<file path="src/rtl/ultrasonic_ranger.sv">
// Ultrasonic ranging front end: fires the sensor trigger, times the echo pulse in
// clock cycles and turns each result into a debounced obstacle level.
module ultrasonic_ranger #(
  parameter int TRIG_CYCLES   = 10,
  parameter int PERIOD_CYCLES = 50000,
  parameter int WAIT_MAX      = 5000,
  parameter int ECHO_MAX      = 40000,
  parameter int CONFIRM       = 3,
  parameter int W             = 16
) (
  input  logic         clk,
  input  logic         rst_n,
  input  logic         enable,
  input  logic         echo,
  input  logic [W-1:0] near_thresh,
  output logic         trig,
  output logic [W-1:0] distance,
  output logic         dist_valid,
  output logic         timeout,
  output logic         obstacle,
  output logic [2:0]   fsm_state
);

  typedef enum logic [2:0] {
    S_IDLE = 3'd0,
    S_TRIG = 3'd1,
    S_WAIT = 3'd2,
    S_MEAS = 3'd3,
    S_HOLD = 3'd4
  } state_t;

  localparam int PW  = $clog2(PERIOD_CYCLES + 1);
  localparam int CWC = $clog2(CONFIRM + 1);

  localparam logic [W-1:0]   TRIG_LAST   = W'(TRIG_CYCLES - 1);
  localparam logic [W-1:0]   WAIT_LAST   = W'(WAIT_MAX - 1);
  localparam logic [W-1:0]   ECHO_SAT    = W'(ECHO_MAX);
  localparam logic [PW-1:0]  PERIOD_LAST = PW'(PERIOD_CYCLES - 1);
  localparam logic [CWC-1:0] CONFIRM_N   = CWC'(CONFIRM);

  state_t         state_q, state_d;
  logic           sync1_q, echo_s_q;
  logic [W-1:0]   phase_q, phase_d;
  logic [W-1:0]   width_q, width_d;
  logic [PW-1:0]  period_q, period_d;
  logic [W-1:0]   distance_q, distance_d;
  logic           timeout_q, timeout_d;
  logic           valid_q, valid_d;
  logic           obstacle_q, obstacle_d;
  logic [CWC-1:0] disagree_q, disagree_d;
  logic           period_clr;
  logic           near;

  // The echo pin is asynchronous; only the second flop feeds any decision.
  always_ff @(posedge clk or negedge rst_n) begin
    if (!rst_n) begin
      sync1_q  <= 1'b0;
      echo_s_q <= 1'b0;
    end else begin
      sync1_q  <= echo;
      echo_s_q <= sync1_q;
    end
  end

  always_ff @(posedge clk or negedge rst_n) begin
    if (!rst_n) begin
      state_q    <= S_IDLE;
      phase_q    <= '0;
      width_q    <= '0;
      period_q   <= '0;
      distance_q <= '0;
      timeout_q  <= 1'b0;
      valid_q    <= 1'b0;
      obstacle_q <= 1'b0;
      disagree_q <= '0;
    end else begin
      state_q    <= state_d;
      phase_q    <= phase_d;
      width_q    <= width_d;
      period_q   <= period_d;
      distance_q <= distance_d;
      timeout_q  <= timeout_d;
      valid_q    <= valid_d;
      obstacle_q <= obstacle_d;
      disagree_q <= disagree_d;
    end
  end

  // phase_q times both the trigger pulse and the echo wait window.
  always_comb begin
    state_d    = state_q;
    phase_d    = phase_q;
    width_d    = width_q;
    distance_d = distance_q;
    timeout_d  = timeout_q;
    valid_d    = 1'b0;
    period_clr = 1'b0;
    case (state_q)
      S_IDLE: begin
        if (enable && !echo_s_q) begin
          state_d    = S_TRIG;
          phase_d    = '0;
          period_clr = 1'b1;
        end
      end
      S_TRIG: begin
        if (!enable) begin
          state_d = S_IDLE;
        end else if (phase_q == TRIG_LAST) begin
          state_d = S_WAIT;
          phase_d = '0;
        end else begin
          phase_d = phase_q + W'(1);
        end
      end
      S_WAIT: begin
        if (!enable) begin
          state_d = S_IDLE;
        end else if (echo_s_q) begin
          state_d = S_MEAS;
          width_d = W'(1);
        end else if (phase_q == WAIT_LAST) begin
          state_d    = S_HOLD;
          distance_d = ECHO_SAT;
          timeout_d  = 1'b1;
          valid_d    = 1'b1;
        end else begin
          phase_d = phase_q + W'(1);
        end
      end
      S_MEAS: begin
        if (!enable) begin
          state_d = S_IDLE;
        end else if (!echo_s_q) begin
          state_d    = S_HOLD;
          distance_d = width_q;
          timeout_d  = 1'b0;
          valid_d    = 1'b1;
        end else if (width_q == ECHO_SAT) begin
          state_d    = S_HOLD;
          distance_d = ECHO_SAT;
          timeout_d  = 1'b1;
          valid_d    = 1'b1;
        end else begin
          width_d = width_q + W'(1);
        end
      end
      S_HOLD: begin
        // A stuck-high echo keeps us here past the period.
        if ((period_q == PERIOD_LAST) && !echo_s_q) begin
          if (enable) begin
            state_d    = S_TRIG;
            phase_d    = '0;
            period_clr = 1'b1;
          end else begin
            state_d = S_IDLE;
          end
        end
      end
      default: state_d = S_IDLE;
    endcase

    if (period_clr) begin
      period_d = '0;
    end else if (period_q != PERIOD_LAST) begin
      period_d = period_q + PW'(1);
    end else begin
      period_d = period_q;
    end
  end

  // dist_valid is a one-cycle strobe with no back-pressure; consumers must take
  // distance/timeout in that cycle or read the held values later.
  always_comb begin
    obstacle_d = obstacle_q;
    disagree_d = disagree_q;
    near       = !timeout_q && (distance_q < near_thresh);
    if (valid_q) begin
      if (near != obstacle_q) begin
        if (disagree_q + CWC'(1) == CONFIRM_N) begin
          obstacle_d = !obstacle_q;
          disagree_d = '0;
        end else begin
          disagree_d = disagree_q + CWC'(1);
        end
      end else begin
        disagree_d = '0;
      end
    end
  end

  assign trig       = (state_q == S_TRIG);
  assign distance   = distance_q;
  assign dist_valid = valid_q;
  assign timeout    = timeout_q;
  assign obstacle   = obstacle_q;
  assign fsm_state  = state_q;

endmodule

</file>
<file path="config.mk">
export PLATFORM = ihp-sg13g2
export DESIGN_NAME = ultrasonic_ranger
export DESIGN_NICKNAME = d
export VERILOG_FILES = /design/src/rtl/ultrasonic_ranger.sv
export SDC_FILE = /design/constraint.sdc
export NUM_CORES = 1
export LEC_CHECK = 0
export BUFFER_PORTS_ARGS = -buffer_cell sg13g2_buf_1
export CAP_MARGIN = 25
export CORE_UTILIZATION = 30
export DETAILED_ROUTE_END_ITERATION = 16
export PLACE_DENSITY = 0.55
export SLEW_MARGIN = 40
export SYNTH_ARGS = -nofsm -noshare
export SYNTH_HDL_FRONTEND = slang
export SYNTH_SLANG_ARGS = --single-unit
</file>
<file path="constraint.sdc">
create_clock -name clk -period 1.46 [get_ports clk]
set_clock_uncertainty 0.15 [all_clocks]
set_input_delay 0.146 -clock clk [delete_from_list [all_inputs] [get_ports clk]]
set_output_delay 0.146 -clock clk [all_outputs]
set_load 0.02 [all_outputs]
</file>
# ---- Word-level counts from Yosys, hierarchy flattened
# Index checks and enable logic that the tools add are counted.
dict set report classes {
  n_mux 56
  n_lt_le_gt_ge 1
  addsub 4
  reduce_logical 15
  n_eq_ne 27
}
# op count
set op_table {}
lappend op_table {{16-bit two-way mux} 21}
lappend op_table {{16-bit one-hot mux with 2 select lines} 2}
lappend op_table {{16-bit one-hot mux with 4 select lines} 1}
lappend op_table {{16-bit by 1-bit adder with 16-bit output, second input constant} 3}
lappend op_table {{16-bit equality test, second input constant} 2}
lappend op_table {{3-bit two-way mux} 10}
lappend op_table {{2-bit != test, second input constant} 12}
lappend op_table {{16-bit by 13-bit equality test with 1-bit output, second input constant} 1}
lappend op_table {{16-bit by 4-bit equality test with 1-bit output, second input constant} 1}
lappend op_table {{16-bit < comparator} 1}
lappend op_table {{1-bit two-way mux} 16}
lappend op_table {{16-bit != test, second input constant} 1}
lappend op_table {{3-bit one-hot mux with 5 select lines} 1}
lappend op_table {{6-bit AND reduction} 2}
lappend op_table {{4-bit != test, second input constant} 2}
lappend op_table {{8-bit AND reduction} 1}
lappend op_table {{3-bit by 2-bit equality test with 1-bit output, second input constant} 2}
lappend op_table {{1-bit one-hot mux with 2 select lines} 3}
lappend op_table {{5-bit AND reduction} 1}
lappend op_table {{2-bit two-way mux} 2}
lappend op_table {{2-bit nonzero test} 2}
lappend op_table {{4-bit nonzero test} 1}
lappend op_table {{3-bit by 1-bit equality test with 1-bit output, second input constant} 1}
lappend op_table {{3-bit equality test, second input constant} 1}
lappend op_table {{other kinds (9)} 13}
dict set report totals {
  reg_bits 74
  wordCells 114
  output_inout_bits 23
  inputBits 20
}

# ---- Logic depth before layout (Yosys ltp)
# Gate-level depths: netlist of run 1.
dict set report depth {
  ltp_word 5
  mapped_depth 10
}

# ---- Worst setup path before layout of run 1
# Ideal clock, no wire load.
dict set report synth_timing {
  path_kind {register to register}
  start {register state_q[0] (netlist: fsm_state[0])}
  end {register phase_q[9]}
  path_stages_with_launch 10
  n_path_buf 3
  path_slack_ps -106
  arrival_time_ps 1298
  setup_ps 118
  period_less_slack_ps 1566
  required_time_ps 1192
  path_cell_list {dfrbpq_1 > buf_4 > nor2_1 > nor2b_1 > nand4_1 > buf_4 > a221oi_1 > buf_4 > nand4_1 > mux2_1}
}
dict set report synth_via {
  elab_chain_len 3
  word_cells_on_any_way 14
  cone_classes {eq/ne: 10; mux: 1; reduce/logical: 3}
}
# item line_no
set synth_rtl {}
lappend synth_rtl {{start: declaration} 41} ;# state_t state_q, state_d;
lappend synth_rtl {{start signal: assignment} 77} ;# state_q <= state_d;
lappend synth_rtl {{3-bit by 2-bit equality test with 1-bit output, or another cell as far along} 98} ;# case (state_q)
lappend synth_rtl {{2-bit != test (no source line) / 4-bit nonzero test (equally long branches)} n/a}
lappend synth_rtl {{8-bit AND reduction (no source line)} n/a}
lappend synth_rtl {{end signal: assignment} 78} ;# phase_q <= phase_d;
lappend synth_rtl {{end: declaration} 43} ;# logic [W-1:0] phase_q, phase_d;
# Several ways; a longest one is shown, not always the timed one.
# A chain may end at the register's enable or synchronous reset.

# ---- Worst setup path in the final report of run 1
dict set report layout_timing {
  start {register period_q[13]}
  end {register phase_q[7]}
}
dict set report layout_via {
  elab_chain_len 4
}
# item line_no
set layout_rtl {}
lappend layout_rtl {{start: declaration} 45} ;# logic [PW-1:0] period_q, period_d;
lappend layout_rtl {{start signal: assignment} 80} ;# period_q <= period_d;
lappend layout_rtl {{16-bit equality test} 150} ;# if ((period_q == PERIOD_LAST) && !echo_s_q) begin
lappend layout_rtl {{1-bit logical AND} 150}
lappend layout_rtl {{2-bit != test (no source line)} n/a}
lappend layout_rtl {{8-bit AND reduction (no source line)} n/a}
# No other way between the ends.

==> flow_summary.json, run 1 <==
{
  "outcome": "finished, violations left",
  "failed_checks": "max-fanout violations, negative setup slack",
  "taps": 0,
  "wl_metal2_mm": 7.85,
  "netlist_top_cells_count": "dfrbpq_1 (74), nor2_1 (51), inv_1 (37)",
  "synth_top_area_frac": 0.472,
  "die_w_um": 195,
  "num_vias": 3793,
  "cp-start-kind": "flop",
  "pre_cts_ws_ps": -114,
  "ys_top_cells_by_area": "dfrbpq_1 (47%), nor2_1 (4.8%), mux2_1 (3.5%)",
  "dieArea_um2": 38000,
  "fin_ws_ps": -89.1,
  "clk_pin_slew_ps": 30,
  "grt_max_degree": 17,
  "placed_area_um2": 8710,
  "synth_cell_types": 30,
  "wl_metal4_um": 341,
  "post_drt_wl_per_cell_um": 22.6,
  "synth_nets": 504,
  "ys_ff_latch": 74,
  "synth.cell_area_um2": 7670,
  "core_area_um2": 24700,
  "numCtsBuffers": 17,
  "clock-sinks": 74,
  "gp_congestion": 0.521,
  "regArea_um2": 3630,
  "drt-initial-drc-count": 190,
  "die_height_um": 195,
  "fillCellCount": 1554,
  "nNetsFinal": 669,
  "finalSetupViolCount": 28,
  "yosysTopAreaCell": "dfrbpq_1",
  "synthesis.instances": 484,
  "slew_viol_final": 0,
  "htree_levels": 4,
  "ys_seq_area_frac": 0.472,
  "clock_latency_ps": 300,
  "final_core_util": 0.400,
  "leakage_uw": 0.982,
  "dr.pass1.iters": 4,
  "dp.cells": 616,
  "antenna_found_initial": 0,
  "grt_pass1_wl_mm": 24.4,
  "grt_pass1_vias": 4004,
  "antenna_left": 0,
  "fin_crit_ps": 1550,
  "tightest_slew_ps": 255,
  "endpoint_kind": "flop",
  "grt.overflow.total": 0,
  "crit_arrival_ps": 1570,
  "dr_wl_metal3_mm": 6.54,
  "fin_area_um2": 9880,
  "worstSetupPathType": "flop to flop",
  "rsz0062_at_grt": "yes",
  "synth_ff_type": "dfrbpq_1",
  "multi_input_area_um2": 3690,
  "synth_most_common_cell": "dfrbpq_1",
  "p_per_area_nw_per_um2": 760,
  "cts_tree": "built",
  "vias_per_cell": 5.81,
  "cap_viol_max_count": 0,
  "portBuffers": 42,
  "io_pins": 43,
  "ys_warn_count": 1,
  "diodes": 0,
  "fmax_ghz": 0.646,
  "cp_max_fo": 8,
  "hpwlAfterDp_mm": 11.5,
  "root_buffer": "buf_8",
  "finalPower_uw": 7510,
  "slew_headroom": 0.898,
  "finalCritPeriodShare": 1.06,
  "postSynthAreaPerCell_um2": 15.9,
  "finalHoldViolCount": 0,
  "min_path_type": "flop to flop",
  "start_util": 0.311,
  "clk_path_buf_depth": 2,
  "drive_gt1_frac": 0.142,
  "fin_cells": 653,
  "vdd_ir_drop_max_v": 0.0194,
  "layout-area-overhead-vs-synth_pct": 28.7,
  "critPathRequiredTime_ps": 1480,
  "core.rowCount": 41,
  "drv_fanout": 1,
  "drc": 0,
  "drt-total-wl_mm": 14.7,
  "grt_util_all_layers": 0.0544
}
kinds of logic (layout without fill, tap and decap cells):
family	Yosys count	count (layout)	share of synthesized area
xor gates and xnor gates	25	25	0.0473
buffers and inverters	67	236	0.0726
muxes	15	15	0.0355
and+or+nand+nor	236	236	0.278
AOI/OAI and AO/OA	67	67	0.0945
DFF	74	74	0.472
stage by stage:
stage               TNS [ps]  hold WS [ps]
global route           -5830          48.0
global placement       -3440          35.9
finish                 -1670          44.5
CTS                    -1360          46.1
detailed placement     -3700          38.5
floorplan               -138          28.2
placed cells by master (no fill, tap or decap), types with 18 or more instances in the layout:
cell	n
nand3_1	29
buf_16	19
nor2b_1	21
dfrbpq_1	72
o21ai_1	20
nor2_2	18
nand2b_1	20
inv_1	43
nor2_1	33
nand2_1	27
buf_1	142
a21o_1	21
routing by layer:
layer / global-route usage / share of wire / vias to the layer above
Metal4: 0 / 0.023 / 0
Metal2: 0.136 / 0.53 / 1690
Metal5: 0 / 0 / -
Metal3: 0.0872 / 0.44 / 61
Metal1: - / - / 2042
repair_timing:
action	4_1_cts	5_1_grt
setup buffers	3	9
gates resized for setup	15	27
hold buffers	2	0
pin swaps	10	16
setup endpoints to repair	51	72
endpoints found under the hold margin	2	0
critical path, cell delays in order, from the launching register on:
cell	delay (ps)
dfrbpq_1	170
nand2b_1	100
nor4_2	170
nand4_1	160
buf_2	130
a221oi_1	140
buf_4	170
buf_8	100
nor2b_2	30
mux2_1	110
path summary, 6_finish.rpt:
kind,cells past startpoint,slack (ps),startpoint,end
worst min-delay path,0,40,sync1_q,echo_s_q
max in group asynchronous,4,410,rst_n,period_q[4]
worst max register to register,9,-90,period_q[13],phase_q[7]
worst min register to register,0,40,sync1_q,echo_s_q
min in group asynchronous,2,340,rst_n,width_q[6]
worst max-delay path,9,-90,period_q[13],phase_q[7]
area by class of cell:
class                      instances  share of cell area
clock inverter                     6             0.00331
timing repair buffer             176               0.160
inverter                          37              0.0204
clock buffer                      17              0.0759
multi-input combinational        343               0.373
sequential                        74               0.367
sequential cells by signal, indices dropped and copies added (netlist names):
| register | cells |
|---|---|
| distance | 16 |
| timeout | 1 |
| fsm_state | 3 |
| dist_valid | 1 |
| phase_q | 16 |
| width_q | 16 |
| period_q | 16 |
| disagree_q | 2 |
| sync1_q | 1 |
| echo_s_q | 1 |
| obstacle | 1 |
power by group:
group	switching, uW	internal [uW]
clock	671	1650
combinational	973	880
sequential	150	3190
(Power assumes the default switching activity.)
==> run 2: changes to the inputs <==
GPL_TIMING_DRIVEN = 0   (was unset)
SKIP_LAST_GASP = 1   (was unset)
==> flow_summary.json, run 2 (synthesized netlist as in run 1, its figures left out) <==
{
  "cap_viol_max_count": 0,
  "num_vias": 3930,
  "die_w_um": 195,
  "core.rowCount": 41,
  "portBuffers": 42,
  "worstPathCellList": "nor4_2, nand4_1, buf_2, o21ai_1, buf_1, a221oi_1, buf_4, buf_1, xnor2_1, and2_1",
  "grt_pass1_vias": 3991,
  "clock_latency_ps": 300,
  "outcome": "finished, violations left",
  "slew_headroom": 0.879,
  "tightest_slew_ps": 303,
  "cp-start-kind": "flop",
  "dr.pass1.iters": 4,
  "post_drt_wl_per_cell_um": 25.2,
  "fmax_ghz": 0.603,
  "cp_max_fo": 7,
  "grt_util_all_layers": 0.0579,
  "vias_per_cell": 5.98,
  "critPathRequiredTime_ps": 1490,
  "taps": 0,
  "min_path_type": "flop to flop",
  "fin_ws_ps": -199,
  "crit_slowest_cell": "nand4_1",
  "diodes": 0,
  "core_area_um2": 24700,
  "gp_congestion": 0.521,
  "grt_pass1_wl_mm": 25.9,
  "antenna_found_initial": 0,
  "slew_viol_final": 0,
  "drt-total-wl_mm": 16.5,
  "dieArea_um2": 38000,
  "final_cell_mix": "buf_1 (128), dfrbpq_1 (44), inv_1 (43)",
  "cp_slowest_stage_delay_ps": 220,
  "start_util": 0.311,
  "crit_arrival_ps": 1690,
  "leakage_uw": 0.963,
  "drv_fanout": 1,
  "clock-sinks": 74,
  "fin_crit_ps": 1660,
  "drive_gt1_frac": 0.240,
  "finalHoldViolCount": 0,
  "numCtsBuffers": 17,
  "layout-area-overhead-vs-synth_pct": 37.0,
  "critical_path.top_delay_family": "simple AND/OR/NAND/NOR gates",
  "cp_num_buf_inv": 4,
  "io_pins": 43,
  "vdd_ir_drop_max_v": 0.00592,
  "drc": 0,
  "die_height_um": 195,
  "clk_path_buf_depth": 2,
  "hpwlAfterDp_mm": 11.0,
  "cts_tree": "built",
  "finalCritPeriodShare": 1.14,
  "drt-initial-drc-count": 148,
  "clk_pin_slew_ps": 30,
  "root_buffer": "buf_8",
  "placed_area_um2": 8200,
  "holdWs_ps": 42.8,
  "finalSetupViolCount": 50,
  "cpMostUsedCell": "buf_1",
  "failed_checks": "max-fanout violations, negative setup slack",
  "endpoint_kind": "flop",
  "antenna_left": 0,
  "final_common_cell": "buf_1",
  "worstSetupPathType": "flop to flop",
  "grt_max_degree": 17,
  "fin_area_um2": 10500,
  "nNetsFinal": 673,
  "rsz0062_at_grt": "yes",
  "htree_levels": 4,
  "p_per_area_nw_per_um2": 772,
  "grt.overflow.total": 0
}
-- run 2: cell types whose count changed in the layout (fill, tap and decap cells not counted), moves of 7 or more --
cell	delta
buf_8	+11
buf_16	+7
nor2_2	+7
dfrbpq_1	-28
dfrbpq_2	+28
buf_1	-14
nor2_1	-7
-- run 2: power by group --
group	internal, uW	switching (uW)
clock network	1650	702
registers	3210	207
logic	1280	1070
-- run 2: path summary, 6_finish.rpt --
check                               to  slack [ps]  depth (start not counted)       start
setup / recovery            phase_q[3]        -200                         10  phase_q[6]
hold / removal                echo_s_q          40                          0     sync1_q
setup reg to reg            phase_q[3]        -200                         10  phase_q[6]
hold reg to reg               echo_s_q          40                          0     sync1_q
max in group asynchronous  period_q[3]         460                          4       rst_n
min in group asynchronous  width_q[15]          70                          2       rst_n
-- run 2: stage by stage --
step,util,setup slack (ps),TNS (ps),cells,power (uW)
after floorplan,-,-40.0,-138,484,4420
after global placement,0.325,-917,-74830,526,4810
after CTS,0.410,-181,-4070,631,7910
after global routing,0.426,-316,-11020,657,8440
after detailed placement,0.332,-707,-24010,551,4910
final,0.426,-199,-6120,657,8110
-- run 2: metal layers --
metal	up-vias	GRT usage	routed length [um]
Metal5	-	0	0
Metal3	63	0.0891	6980
Metal4	0	0	291
Metal2	1823	0.149	9260
Metal1	2044	-	-
-- run 2: layout make-up --
type / instances / area, um2
plain buffers: 21 / 376
clock buffers: 17 / 749
clock inverters: 6 / 32.7
fillers: 1485 / 14200
inverters: 37 / 201
multi-input cells: 343 / 3800
flip-flops and latches: 74 / 3680
repair buffers: 159 / 1670
-- run 2: what timing repair did --
action                                 CTS  global route
setup buffers                           65            43
hold buffers                             2             0
endpoints found under the hold margin    2             0
setup endpoints to repair               66            71
pin swaps                               46            36
gates resized for setup                110            40
==> run 3: changes to the inputs <==
CORE_UTILIZATION = 45   (was 30)
PLACE_DENSITY = 0.74   (was 0.55)
SETUP_SLACK_MARGIN = 0.2   (was unset)
TNS_END_PERCENT = 100   (was unset)
==> flow_summary.json, run 3 (synthesized netlist as in run 1, its figures left out) <==
{
  "die_w_um": 166,
  "tightest_slew_ps": 305,
  "p_seq_frac": 0.445,
  "finalHoldViolCount": 0,
  "vdd_ir_drop_max_v": 0.00618,
  "grt_pass1_vias": 3901,
  "grt.overflow.total": 0,
  "cap_viol_max_count": 0,
  "fillCellCount": 769,
  "antenna_left": 0,
  "htree_levels": 4,
  "cp-start-kind": "flop",
  "hpwlAfterDp_mm": 10.6,
  "worstSetupPathType": "flop to flop",
  "fmax_ghz": 0.574,
  "vias_per_cell": 6.21,
  "layout-area-overhead-vs-synth_pct": 40.5,
  "holdWs_ps": 50.1,
  "drt-initial-drc-count": 232,
  "clk_pin_slew_ps": 40,
  "finalSetupViolCount": 69,
  "post_drt_wl_per_cell_um": 25.8,
  "nNetsFinal": 692,
  "core_area_um2": 16700,
  "drt-total-wl_mm": 17.7,
  "die_height_um": 166,
  "dieArea_um2": 27400,
  "grt_max_degree": 17,
  "portBuffers": 42,
  "finalPower_uw": 7610,
  "numCtsBuffers": 17,
  "antenna_found_initial": 0,
  "slew_headroom": 0.878,
  "clock-sinks": 74,
  "finalCritPeriodShare": 1.19,
  "outcome": "finished, violations left",
  "p_per_area_nw_per_um2": 706,
  "cts_tree": "built",
  "drv_fanout": 1,
  "final_common_cell": "buf_1",
  "dr.pass1.iters": 4,
  "leakage_uw": 0.469,
  "taps": 0,
  "endpoint_kind": "flop",
  "num_vias": 4256,
  "failed_checks": "max-fanout violations, negative setup slack",
  "clock_latency_ps": 340,
  "diodes": 0,
  "clk_path_buf_depth": 2,
  "pwr-share-comb": 0.357,
  "grt_pass1_wl_mm": 25.5,
  "io_pins": 43,
  "rsz0062_at_grt": "yes",
  "grt_util_all_layers": 0.0817,
  "critPathRequiredTime_ps": 1530,
  "root_buffer": "buf_4",
  "drc": 0,
  "power.internal_uw": 5600,
  "clkPwrFrac": 0.198,
  "gp_congestion": 0.456,
  "start_util": 0.459,
  "cp_max_fo": 8,
  "fin_crit_ps": 1740,
  "p_switching_uw": 2020,
  "switching_share": 0.265,
  "final_cell_mix": "buf_1 (135), dfrbpq_1 (52), buf_8 (42), inv_1 (42), nand3_1 (29)",
  "fin_ws_ps": -283,
  "drive_gt1_frac": 0.260,
  "crit_arrival_ps": 1810,
  "core.rowCount": 34,
  "slew_viol_final": 0,
  "min_path_type": "flop to flop"
}
[run 3: changes by cell type in the layout (fill, tap and decap cells not counted), sizes merged]
cell / change
buf: +28
[run 3: worst max-delay path, stage by stage (launching register included)]
cell,delay (ps)
dfrbpq_2,190
nor4_2,180
nand4_1,180
buf_2,130
buf_8,80
o21ai_1,110
buf_1,120
a22oi_1,70
buf_2,100
buf_8,90
nand4_1,60
mux2_1,170
[run 3: worst paths after layout]
kind | startpoint | end | slack (ps) | depth (start not counted)
worst min-delay path | sync1_q | echo_s_q | 50 | 0
min in group asynchronous | rst_n | width_q[13] | 190 | 3
worst max-delay path | phase_q[4] | phase_q[15] | -280 | 11
worst max register to register | phase_q[4] | phase_q[15] | -280 | 11
max in group asynchronous | rst_n | period_q[4] | 580 | 4
worst min register to register | sync1_q | echo_s_q | 50 | 0
[run 3: metrics by stage]
stage               utilization  worst slack, ps  cells  TNS, ps  area [um2]
finish                    0.645             -283    685   -12590       10800
floorplan                     -            -39.7    484     -149        8040
detailed placement        0.510             -832    551   -24180        8530
CTS                       0.609             -246    652    -6260       10200
global placement          0.499             -855    526   -66510        8350
global route              0.645             -400    685   -19310       10800
[run 3: area by class of cell]
type / count / area (um2) / share of cell area
clock buffers: 26 / 457 / 0.0424
multi-input cells: 343 / 3870 / 0.359
plain buffers: 30 / 572 / 0.0530
inverters: 37 / 203 / 0.0188
clock inverters: 6 / 32.7 / 0.00303
flip-flops and latches: 74 / 3670 / 0.340
repair buffers: 169 / 1980 / 0.184
[run 3: layer usage]
layer   global-route usage  wire, um  part of all wire
Metal2               0.229      9960              0.56
Metal4             0.00101      1120             0.063
Metal3               0.111      6610              0.37
Metal5                   0         0                 0
[run 3: timing repair]
action,CTS,global route
setup endpoints to repair,72,73
setup buffers,67,33
hold buffers,2,0
endpoints found under the hold margin,4,0
pin swaps,53,38
gates resized for setup,94,42
[run 3: power by group through the flow]
stage	clock, uW	combinational (uW)	sequential [uW]
floorplan	0	1110	3440
detailed placement	0	1630	3390
finish	1510	2720	3390
global route	1610	2880	3410
global placement	0	1530	3390
CTS	1520	2320	3370
